`config.mk`:
```
export PLATFORM = ihp-sg13g2
export DESIGN_NAME = pipe_hazard_ctrl
export DESIGN_NICKNAME = d
export VERILOG_FILES = /design/src/rtl/pipe_hazard_ctrl.sv
export SDC_FILE = /design/constraint.sdc
export NUM_CORES = 1
export LEC_CHECK = 0
export ABC_AREA = 1
export BUFFER_PORTS_ARGS = -buffer_cell sg13g2_buf_1
export CAP_MARGIN = 0
export CORE_MARGIN = 17
export CORE_UTILIZATION = 30
export CTS_CLUSTER_DIAMETER = 50
export DETAILED_ROUTE_END_ITERATION = 16
export GPL_TIMING_DRIVEN = 0
export PLACE_DENSITY_LB_ADDON = 0.2
export SYNTH_ARGS = -nofsm -noshare
export SYNTH_HDL_FRONTEND = slang
export SYNTH_SLANG_ARGS = --single-unit
```
`constraint.sdc`:
```
create_clock -name clk -period 2.8 [get_ports clk]
set_clock_uncertainty 0.1 [all_clocks]
set_input_delay 0.56 -clock clk [delete_from_list [all_inputs] [get_ports clk]]
set_output_delay 0.56 -clock clk [all_outputs]
set_load 0.01 [all_outputs]
```
`src/rtl/pipe_hazard_ctrl.sv`:
```
// Hazard and sequencing controller for the 5-stage RVX10 pipeline: operand forwarding,
// load-use stalls, branch flushes, multi-cycle EX sequencing and stall/flush counters.
module pipe_hazard_ctrl #(
  parameter int unsigned MC_LAT = 4,
  parameter int unsigned CNT_W  = 32
) (
  input  logic             clk,
  input  logic             reset,
  input  logic [4:0]       Rs1D,
  input  logic [4:0]       Rs2D,
  input  logic [4:0]       Rs1E,
  input  logic [4:0]       Rs2E,
  input  logic [4:0]       RdE,
  input  logic [4:0]       RdM,
  input  logic [4:0]       RdW,
  input  logic             RegWriteM,
  input  logic             RegWriteW,
  input  logic             ResultSrcE0,
  input  logic             PCSrcE,
  input  logic             MultiCycleE,
  output logic [1:0]       ForwardAE,
  output logic [1:0]       ForwardBE,
  output logic             StallF,
  output logic             StallD,
  output logic             StallE,
  output logic             FlushD,
  output logic             FlushE,
  output logic             FlushM,
  output logic             mc_busy,
  output logic [CNT_W-1:0] stall_cnt,
  output logic [CNT_W-1:0] flush_cnt
);

  typedef enum logic {IDLE, BUSY} state_t;

  localparam logic [3:0] MC_INIT = 4'(MC_LAT - 2);

  state_t     state, state_nx;
  logic [3:0] mc_cnt, mc_cnt_nx;
  logic       lwStall;
  logic       mcStall;

  function automatic logic [1:0] fwd_sel(
    input logic [4:0] rs,
    input logic [4:0] rd_m,
    input logic       we_m,
    input logic [4:0] rd_w,
    input logic       we_w
  );
    if (we_m && (rd_m != '0) && (rs == rd_m))      return 2'b10;
    else if (we_w && (rd_w != '0) && (rs == rd_w)) return 2'b01;
    else                                           return 2'b00;
  endfunction

  assign ForwardAE = fwd_sel(Rs1E, RdM, RegWriteM, RdW, RegWriteW);
  assign ForwardBE = fwd_sel(Rs2E, RdM, RegWriteM, RdW, RegWriteW);

  assign lwStall = ResultSrcE0 && (RdE != '0) && ((Rs1D == RdE) || (Rs2D == RdE));

  always_ff @(posedge clk or posedge reset) begin
    if (reset) begin
      state  <= IDLE;
      mc_cnt <= '0;
    end else begin
      state  <= state_nx;
      mc_cnt <= mc_cnt_nx;
    end
  end

  // BUSY with mc_cnt==0 is the release cycle; MultiCycleE is ignored there so a
  // following op is picked up from IDLE on the next cycle.
  always_comb begin
    state_nx  = state;
    mc_cnt_nx = mc_cnt;
    case (state)
      IDLE: begin
        if (MultiCycleE) begin
          state_nx  = BUSY;
          mc_cnt_nx = MC_INIT;
        end
      end
      BUSY: begin
        if (mc_cnt != '0) mc_cnt_nx = mc_cnt - 4'd1;
        else              state_nx  = IDLE;
      end
      default: state_nx = IDLE;
    endcase
  end

  // Reset also masks mcStall so outputs follow the plain input equations while held.
  always_comb begin
    mcStall = 1'b0;
    case (state)
      IDLE:    mcStall = MultiCycleE;
      BUSY:    mcStall = (mc_cnt != '0);
      default: mcStall = 1'b0;
    endcase
    if (reset) mcStall = 1'b0;

    StallF  = lwStall | mcStall;
    StallD  = lwStall | mcStall;
    StallE  = mcStall;
    FlushM  = mcStall;
    FlushD  = PCSrcE & ~mcStall;
    FlushE  = (lwStall | PCSrcE) & ~mcStall;
    mc_busy = (state == BUSY);
  end

  always_ff @(posedge clk or posedge reset) begin
    if (reset) begin
      stall_cnt <= '0;
      flush_cnt <= '0;
    end else begin
      if (StallF) stall_cnt <= stall_cnt + CNT_W'(1);
      if (FlushD) flush_cnt <= flush_cnt + CNT_W'(1);
    end
  end

endmodule

```
**Yosys cells after proc, flatten, opt, wreduce, memory -nomap -nowiden**

Cells that the tools add are included.

- $add $sub $neg: 3
- Equality and inequality tests: 8
- Mux-type cells: 12
- Bitwise logic cells: 6
- Reductions and logical operators: 14

Operators by type and width:

| cell | count |
|---|---|
| $add A32 B1 Y32 const B | 2 |
| $eq A5 B5 Y1 | 6 |
| $reduce_bool A5 Y1 | 3 |
| $logic_and A1 B1 Y1 | 8 |
| $mux W4 | 2 |
| $pmux W4 S2 | 1 |
| $mux W1 | 5 |
| $mux W2 | 2 |
| $pmux W1 S2 | 2 |
| $reduce_bool A4 Y1 | 1 |
| $sub A4 B1 Y4 const B | 1 |
| $and A1 B1 Y1 | 2 |
| $ne A2 B1 Y1 const B | 1 |
| $ne A2 B2 Y1 const B | 1 |
| $not A1 Y1 | 2 |
| $or A1 B1 Y1 | 2 |
| $reduce_and A2 Y1 | 1 |
| $logic_or A1 B1 Y1 | 1 |

- Flip-flop bits (word level): 69
- Input port bits: 42
- Output and inout port bits: 75
- Word-level logic and storage cells: 47

**Longest topological paths before layout**

Gate-level depths: netlist (run 1).

- Word-level depth: 5
- Depth in mapped cells: 14
- Depth with buffers taken out: 14

**Worst setup path before layout (run 1)**

No wires, ideal clock.

- Path type: input to output
- From: in reset
- To: out StallF
- Arrival time: 2362 ps
- Required time: 2140 ps
- Slack: -222 ps
- Cell stages on the path: 5
- Path buffers: 2
- Cells stage by stage: inv_1 -> nand3_1 -> nand2_1 -> buf_1 -> buf_1

- Word-level cells in the longest chain between the ends: 2

Ends and longest elaborated chain:

| what | RTL line | RTL |
|---|---|---|
| start, declared | 8 | `input logic reset,` |
| $mux W1 | 98 | `if (reset) mcStall = 1'b0;` |
| $or A1 B1 Y1 | -- |  |
| end, declared | 23 | `output logic StallF,` |

Every way passes these cells.

**Worst setup path in the final report (run 1)**

- From: in RdE[1]
- To: out StallF

- Word-level cells in the longest chain between the ends: 4
- Elaborated cells between the ends (all ways): 7
- Classes of those cells: 2 x eq/ne; 1 x bitwise; 4 x reduce/logical

Ends and longest elaborated chain:

| what | RTL line | RTL |
|---|---|---|
| start, declared | 13 | `input logic [4:0] RdE,` |
| $eq A5 B5 Y1 or $reduce_bool A5 Y1 (tied branches) | 58 | `assign lwStall = ResultSrcE0 && (RdE != '0) && ((Rs1D == RdE) \|\| (Rs2D == RdE));` |
| $logic_or A1 B1 Y1 or $logic_and A1 B1 Y1 (tied branches) | 58 |  |
| $logic_and A1 B1 Y1 * | 58 |  |
| $or A1 B1 Y1 * | 100 | `StallF = lwStall \| mcStall;` |

Mark *: on every way between the ends. The rest lies on a longest branch, timed or not.

==> flow_summary_export.csv, run 1 <==
group,metric,value,unit
synth,ys_ff_latch,69,
die,dieHeight,179,um
synth,syn_inst,364,
detailed_routing,drt-initial-drc-count,92,
detailed_routing,first_pass_iters,4,
setup_path,reg2reg_depth,8,
global_routing,gr-total-overflow,0,
die,die_area,0.0321,mm^2
synth,yosysSeqAreaShare,0.534,
outcome,outcome,"complete, but fails checks",
detailed_routing,ant_nets,0,
place,post-dp-hpwl,10.2,mm
clock_network,cts_tree,"built",
sta,finalSetupViolCount,0,
synth,yosysUniqueCellTypes,26,
clock_network,clk_latency,0.29,ns
setup_path,crit_end,"StallF",
synth,avgSynthCellArea,17.4,um^2
clock_network,clk_path_buf_depth,2,
clock_network,htreeDepth,4,
power_and_ir_drop,ir_drop,4950,uV
finish,fillCellCount,1247,
global_routing,grt_max_degree,17,
setup_path,cp_common_cell,"buf_1",
clock_network,numCtsBuffers,17,
setup_path,r2r-end,"stall_cnt[30]",
setup_path,r2r_start,"stall_cnt[0]",
place,place_congestion,0.559,
setup_path,end_kind,"output port",
finish,mostFrequentLayoutCell,"buf_1",
global_routing,grt_pass1_vias,3049,
setup_path,cp-start-kind,"primary input",
setup_path,required,2.14,ns
finish,area_delta_synth_final,27.6,%
synth,ys_warn_count,1,
setup_path,slowest_delay,0.19,ns
clock_network,clk_pin_slew,0.03,ns
finish,drive_gt1_frac,0.0729,
die,ios,117,
sta,timing.final.ws_setup,0.367,ns
setup_path,cpLargestDelayFamily,"buffers and inverters",
synth,syn_nets,406,
detailed_routing,drc,0,
setup_path,cp_slowest_cell,"buf_1",
setup_path,critPathArrivalTime,1.77,ns
run,cap_viol_max_count,0,
place,place_ws,0.345,ns
global_routing,grt_first_pass_wirelength,19.7,mm
sta,tightest_slew,0.367,ns
sta,drv_fanout,1,
detailed_routing,vias,2760,
sta,post-route-period-util,0.869,
outcome,violations,"fanout limit",
setup_path,crit_cells,13,
setup_path,cp-startpoint,"RdE[1]",
sta,relSlewSlack,0.854,
detailed_routing,drt_wl_total,12.5,mm
power_and_ir_drop,leakagePower,0.806,uW
sta,max_freq,411,MHz
power_and_ir_drop,finalPower,3150,uW
finish,layout.nets,554,
die,core,0.0202,mm^2
global_routing,grt_util_all_layers,0.0540,
die,start_util,0.313,
detailed_routing,wire_per_inst,24.1,um
place,io_buffer_count,116,
sta,rsz0062_at_grt,"no",
finish,seq_area,0.00338,mm^2
setup_path,path_max_fanout,8,
die,nWellTaps,0,
synth,syn_area,0.00633,mm^2
sta,finalHoldViolCount,0,
detailed_routing,viasPerCell,5.30,
global_routing,antenna_found_initial,0,
setup_path,path_class,"in2out",
finish,final_cell_mix,"132 x buf_1, 69 x dfrbpq_1, 54 x inv_1",
finish,n_antenna_cell,0,
worst_hold_path,worstHoldPathType,"reg2reg",
clock_network,cts_root_buf,"buf_8",
setup_path,r2r_slack,0.98,ns
clock_network,cts_sinks,69,
setup_path,cp.buffers_inverters,6,
clock_network,holdBufCountCts,0,
clock_network,cts_setup_buffers,0,
clock_network,ctsResizeCount,0,
die,row_count,37,
sta,min_period,2.43,ns
power_and_ir_drop,cellPowerDensity,390,mW/mm^2
die,die_x,179,um
sta,drv_slew,0,
setup_path,cp_cell_sequence,"buf_1, xnor2_1, nand2_1, nor2_1, nand2_1, nand2_1, nand2_1, nand2_1, buf_1, buf_1, buf_1, buf_1, buf_1",
finish,multi_input_area,0.00265,mm^2
## per-stage QoR
step | instance area, um^2 | instances | TNS, ns | hold slack, ns | utilization
detailed placement | 7260 | 493 | 0 | 0.174 | 0.360
global placement | 7170 | 480 | -1.03 | 0.170 | 0.355
CTS | 8070 | 521 | 0 | 0.182 | 0.400
floorplan | 6330 | 364 | 0 | 0.159 | -
global route | 8070 | 521 | 0 | 0.192 | 0.400
finish | 8070 | 521 | 0 | 0.177 | 0.400
## worst min path at each step
stage / startpoint / depth (start not counted) / slack, ns / to
after floorplan: mc_cnt[3] / 2 / 0.16 / mc_cnt[3]
after global placement: flush_cnt[31] / 1 / 0.17 / flush_cnt[31]
after detailed placement: mc_cnt[3] / 2 / 0.17 / mc_cnt[3]
after CTS: flush_cnt[31] / 1 / 0.18 / flush_cnt[31]
after global routing: mc_cnt[3] / 2 / 0.19 / mc_cnt[3]
final: flush_cnt[31] / 1 / 0.18 / flush_cnt[31]
## power breakdown
part | switching [uW] | internal, uW
combinational | 212 | 151
clock | 360 | 865
sequential | 77.1 | 1490
## synth_stat cells
cell type / n / area [um^2]
a21oi_1: 19 / 172
and2_1: 1 / 9.07
and3_1: 3 / 38.1
buf_1: 3 / 21.8
dfrbpq_1: 69 / 3380
inv_1: 44 / 240
inv_4: 2 / 21.8
inv_8: 1 / 18.1
nand2_1: 27 / 196
nand2_2: 4 / 43.5
nand2b_1: 6 / 54.4
nand2b_2: 1 / 14.5
nand3_1: 23 / 209
nand4_1: 10 / 109
nor2_1: 33 / 240
nor2_2: 3 / 32.7
nor2b_1: 10 / 90.7
nor2b_2: 2 / 25.4
nor3_1: 9 / 81.6
nor3_2: 6 / 98.0
nor4_1: 4 / 43.5
nor4_2: 1 / 21.8
o21ai_1: 7 / 63.5
or4_1: 1 / 14.5
xnor2_1: 50 / 726
xor2_1: 25 / 363
## per-layer routing
layer | up-vias | routed length, um | share of wire | global-route usage
Metal1 | 1530 | - | - | -
Metal2 | 1220 | 6710 | 0.53 | 0.132
Metal3 | 10 | 5810 | 0.46 | 0.0884
Metal4 | 0 | 30 | 0.0024 | 0
Metal5 | - | 0 | 0 | 0
## kinds of logic after synthesis
family	Yosys count	synth area share
AND/OR/NAND/NOR	144	0.209
XOR/XNOR	75	0.172
buffers and inverters	50	0.0476
AO/OA/AOI/OAI	26	0.0373
flip-flops	69	0.534
## registers in the layout, summed over array words and instances, names as in the netlist
register and flops:
mc_cnt 4, stall_cnt 32, flush_cnt 32, mc_busy 1
## area by class of cell
class / instances / share of cell area
Timing Repair Buffer: 129 / 0.116
Multi-Input combinational cell: 245 / 0.328
Sequential cell: 69 / 0.419
Clock inverter: 11 / 0.00742
Inverter: 47 / 0.0348
Clock buffer: 17 / 0.0928
Buffer: 3 / 0.00270
No activity file was read; power rests on OpenSTA's default activity.
==> run 2, diff against run 1 <==
--- a/config.mk
+++ b/config.mk
@@ -14,6 +14,7 @@
 export DETAILED_ROUTE_END_ITERATION = 16
 export GPL_TIMING_DRIVEN = 0
 export PLACE_DENSITY_LB_ADDON = 0.2
+export REMOVE_ABC_BUFFERS = 1
 export SYNTH_ARGS = -nofsm -noshare
 export SYNTH_HDL_FRONTEND = slang
 export SYNTH_SLANG_ARGS = --single-unit
==> flow_summary_export.csv, run 2 (same netlist as run 1, synthesis figures left out) <==
group,metric,value,unit
detailed_routing,wl_metal4,76,um
setup_path,path_max_fanout,8,
global_routing,gr-total-overflow,0,
place,place_congestion,0.538,
run,cap_viol_max_count,0,
clock_network,cts_sinks,69,
sta,finalSetupViolCount,0,
clock_network,ctsResizeCount,0,
sta,drv_slew,0,
die,core,0.0202,mm^2
sta,finalHoldViolCount,0,
die,ios,117,
power_and_ir_drop,power_frac_comb,0.115,
clock_network,clk_pin_slew,0.03,ns
setup_path,r2r_slack,0.95,ns
setup_path,reg2reg_depth,9,
finish,mostFrequentLayoutCell,"buf_1",
sta,min_period,2.39,ns
detailed_routing,drt-initial-drc-count,106,
finish,final_cell_area,0.00807,mm^2
place,io_buffer_count,116,
die,die_area,0.0321,mm^2
finish,drive_gt1_frac,0.0712,
clock_network,clk_path_buf_depth,2,
outcome,violations,"fanout limit",
sta,drv_fanout,1,
detailed_routing,vias,2752,
setup_path,cp-start-kind,"primary input",
detailed_routing,wl_metal2,6.97,mm
sta,max_freq,419,MHz
finish,final_util,0.399,
worst_hold_path,worstHoldPathType,"reg2reg",
setup_path,path_class,"in2out",
clock_network,holdBufCountCts,0,
detailed_routing,drt_wl_total,12.8,mm
finish,layout.nets,553,
power_and_ir_drop,power.share.clock,0.390,
detailed_routing,wl_metal3,5.78,mm
power_and_ir_drop,cellPowerDensity,392,mW/mm^2
die,nWellTaps,0,
global_routing,grt_pass1_vias,3068,
setup_path,required,2.14,ns
clock_network,clk_latency,0.29,ns
detailed_routing,wire_per_inst,24.7,um
sta,tightest_slew,0.357,ns
clock_network,numCtsBuffers,17,
detailed_routing,first_pass_iters,4,
setup_path,r2r-end,"stall_cnt[31]",
global_routing,grt_util_all_layers,0.0556,
power_and_ir_drop,switching_power,660,uW
power_and_ir_drop,p_seq_frac,0.495,
sta,post-route-period-util,0.853,
setup_path,end_kind,"output port",
global_routing,grt_max_degree,17,
finish,reg_top3,"flush_cnt (32), stall_cnt (32), mc_cnt (4)",
place,placed_area,0.00726,mm^2
worst_hold_path,hp-start,"flush_cnt[31]",
global_routing,grt_first_pass_wirelength,20.1,mm
power_and_ir_drop,leakagePower,0.802,uW
sta,relSlewSlack,0.857,
clock_network,cts_tree,"built",
place,post-dp-hpwl,10.2,mm
setup_path,critPathArrivalTime,1.73,ns
setup_path,crit_end,"StallD",
clock_network,cts_root_buf,"buf_8",
clock_network,htreeDepth,4,
finish,area_delta_synth_final,27.5,%
finish,n_antenna_cell,0,
clock_network,cts_setup_buffers,0,
sta,rsz0062_at_grt,"no",
die,start_util,0.313,
setup_path,cp-startpoint,"reset",
global_routing,antenna_found_initial,0,
outcome,outcome,"complete, but fails checks",
setup_path,r2r_start,"stall_cnt[0]",
finish,seq_area,0.00338,mm^2
die,dieHeight,179,um
finish,multi_input_area,0.00265,mm^2
die,die_x,179,um
power_and_ir_drop,ir_drop,2320,uV
power_and_ir_drop,p_sw_frac,0.209,
detailed_routing,viasPerCell,5.29,
finish,fillCellCount,1266,
finish,final_cell_mix,"131 x buf_1, 69 x dfrbpq_1, 55 x inv_1",
detailed_routing,ant_nets,0,
die,row_count,37,
power_and_ir_drop,internal_power,2500,uW
detailed_routing,drc,0,
[run 2: cell types whose count changed in the layout (fill, tap and decap cells not counted), sizes merged]
cell,before,now
buf,149,148
[run 2: critical path, cell delays in order]
cell and delay [ns]:
buf_1 0.05, inv_1 0.03, buf_1 0.18, buf_1 0.28, nand3_1 0.21, nand2_1 0.10, buf_1 0.18, buf_1 0.13
[run 2: layout make-up]
class / instances / area share
Clock buffer: 17 / 0.0929
Clock inverter: 11 / 0.00742
Inverter: 47 / 0.0346
Multi-Input combinational cell: 245 / 0.328
Sequential cell: 69 / 0.419
Timing Repair Buffer: 131 / 0.118
[run 2: how the worst min path moves through the flow]
stage | endpoint | slack, ns | cells past startpoint
global route | flush_cnt[31] | 0.20 | 1
CTS | mc_cnt[3] | 0.19 | 2
floorplan | mc_cnt[3] | 0.16 | 2
finish | flush_cnt[31] | 0.18 | 1
global placement | mc_cnt[3] | 0.17 | 2
detailed placement | flush_cnt[31] | 0.17 | 1
[run 2: metrics by stage]
step	std cells	setup TNS, ns	power (uW)	worst slack [ns]	hold slack (ns)
final	520	0	3160	0.413	0.182
after global routing	520	0	3300	0.189	0.203
after CTS	520	0	3210	0.293	0.189
after detailed placement	492	0	1950	0.0900	0.173
after global placement	477	-52.79	1940	-1.29	0.171
after floorplan	361	-3.49	1790	-0.273	0.159
[run 2: power groups by stage]
stage / Clock (uW) / Sequential, uW / Combinational [uW]
after floorplan: 0 / 1580 / 201
after global placement: 0 / 1580 / 362
after detailed placement: 0 / 1580 / 375
after CTS: 1260 / 1570 / 375
after global routing: 1300 / 1580 / 416
final: 1230 / 1560 / 364
[run 2: layer usage]
layer,global-route usage,up-vias,share of wire
Metal5,0,-,0
Metal4,0,0,0.0059
Metal3,0.0931,17,0.45
Metal2,0.133,1214,0.54
Metal1,-,1521,-
==> run 3, diff against run 2 <==
==> constraint.sdc (replaced) <==
create_clock -name clk -period 1.9 [get_ports clk]
set_clock_uncertainty 0.1 [all_clocks]
set_input_delay 0.38 -clock clk [delete_from_list [all_inputs] [get_ports clk]]
set_output_delay 0.38 -clock clk [all_outputs]
set_load 0.01 [all_outputs]
==> flow_summary_export.csv, run 3 (same netlist as run 1, synthesis figures left out) <==
group,metric,value,unit
outcome,outcome,"complete, but fails checks",
outcome,violations,"fanout limit",
clock_network,cts_tree,"built",
setup_path,r2r-end,"flush_cnt[31]",
die,ios,117,
finish,final_util,0.402,
sta,finalSetupViolCount,0,
detailed_routing,drc,0,
clock_network,cts_root_buf,"buf_8",
die,row_count,37,
finish,fillCellCount,1267,
finish,final_cell_mix,"130 x buf_1, 69 x dfrbpq_1, 54 x inv_1",
global_routing,grt_max_degree,17,
clock_network,htreeDepth,4,
finish,reg_top3,"flush_cnt (32), stall_cnt (32), mc_cnt (4)",
setup_path,critPathArrivalTime,1.81,ns
finish,seq_area,0.00338,mm^2
finish,drive_gt1_frac,0.0841,
die,die_area,0.0321,mm^2
setup_path,crit_end,"flush_cnt[31]",
place,place_ws,-0.630,ns
power_and_ir_drop,ir_drop,3300,uV
detailed_routing,vias,2745,
die,die_x,179,um
run,cap_viol_max_count,0,
finish,multi_input_area,0.00265,mm^2
setup_path,cp-startpoint,"mc_busy",
detailed_routing,ant_nets,0,
clock_network,clk_pin_slew,0.03,ns
die,start_util,0.313,
global_routing,grt_first_pass_wirelength,20.1,mm
global_routing,antenna_found_initial,0,
detailed_routing,viasPerCell,5.25,
place,io_buffer_count,116,
finish,layout.nets,556,
setup_path,reg2reg_depth,11,
die,nWellTaps,0,
die,dieHeight,179,um
sta,drv_fanout,1,
die,core,0.0202,mm^2
sta,min_period,1.74,ns
sta,tightest_slew,0.237,ns
place,placed_area,0.00726,mm^2
detailed_routing,first_pass_iters,4,
global_routing,gr-total-overflow,0,
setup_path,end_kind,"register",
setup_path,r2r_start,"mc_busy",
clock_network,numCtsBuffers,17,
sta,max_freq,575,MHz
power_and_ir_drop,cellPowerDensity,573,mW/mm^2
clock_network,cts_sinks,69,
setup_path,required,1.97,ns
finish,mostFrequentLayoutCell,"buf_1",
setup_path,r2r_slack,0.16,ns
detailed_routing,drt_wl_total,12.8,mm
sta,relSlewSlack,0.906,
place,post-dp-hpwl,10.2,mm
global_routing,grt_util_all_layers,0.0555,
finish,n_antenna_cell,0,
clock_network,holdBufCountCts,0,
setup_path,path_max_fanout,6,
detailed_routing,drt-initial-drc-count,88,
clock_network,clk_latency,0.29,ns
clock_network,clk_path_buf_depth,2,
detailed_routing,wire_per_inst,24.5,um
sta,timing.final.ws_setup,0.161,ns
power_and_ir_drop,leakagePower,0.799,uW
sta,drv_slew,0,
place,place_congestion,0.538,
setup_path,cp-start-kind,"register",
finish,final_cell_area,0.00811,mm^2
setup_path,path_class,"reg2reg",
global_routing,grt_pass1_vias,3068,
worst_hold_path,worstHoldPathType,"reg2reg",
finish,area_delta_synth_final,28.2,%
sta,post-route-period-util,0.916,
sta,finalHoldViolCount,0,
==> run 3: cell count changes in the layout (fill, tap and decap cells not counted) <==
cell	delta
nand2_2	+2
buf_4	+2
nand2_1	-2
buf_1	-1
inv_2	+1
buf_2	+2
inv_1	-1
==> run 3: metrics by stage <==
step / total power, uW / hold slack, ns / TNS, ns / std cells
floorplan: 2630 / 0.159 / -44.31 / 361
global placement: 2860 / 0.171 / -142.57 / 477
detailed placement: 2870 / 0.173 / -16.04 / 492
CTS: 4720 / 0.189 / 0 / 519
global route: 4860 / 0.203 / -0.000985 / 523
finish: 4650 / 0.182 / 0 / 523
==> run 3: where the power goes <==
group / internal [uW] / switching (uW) / total (uW)
Clock: 1270 / 536 / 1810
Combinational: 218 / 319 / 537
Sequential: 2190 / 115 / 2300
Total: 3680 / 969 / 4650
==> run 3: routing by layer <==
layer	GRT usage	wire length [um]	vias up
Metal1	-	-	1525
Metal2	0.134	6950	1199
Metal3	0.0928	5760	21
Metal4	0	84	0
Metal5	0	0	-
==> run 3: final cells by class <==
type,count,area share
clock buffer,17,0.0924
clock inverter,11,0.00738
inverter,47,0.0347
multi-input combinational,245,0.327
sequential,69,0.417
timing repair buffer,134,0.122
==> run 3: worst min path at each step <==
stage                       start       endpoint  slack [ns]  cells past startpoint
floorplan               mc_cnt[3]      mc_cnt[3]        0.16                      2
global placement        mc_cnt[3]      mc_cnt[3]        0.17                      2
detailed placement  flush_cnt[31]  flush_cnt[31]        0.17                      1
CTS                     mc_cnt[3]      mc_cnt[3]        0.19                      2
global route        flush_cnt[31]  flush_cnt[31]        0.20                      1
finish              flush_cnt[31]  flush_cnt[31]        0.18                      1
==> run 3: what timing repair did <==
item                       4_1_cts  5_1_grt
gates resized for setup          4        2
cloned                           0        0
pin swaps                        0        2
setup buffers                    0        5
setup endpoints to repair       30       20
==> run 3: worst max-delay path, cell delays in order (launching register included) <==
cell and delay, ns:
dfrbpq_1 0.22, inv_1 0.07, nor3_2 0.14, nand2b_2 0.07, nand3_1 0.09, nand2_2 0.16
nor2_2 0.15, nand4_1 0.12, buf_2 0.12, nor3_2 0.14, nand3_1 0.14, xnor2_1 0.12
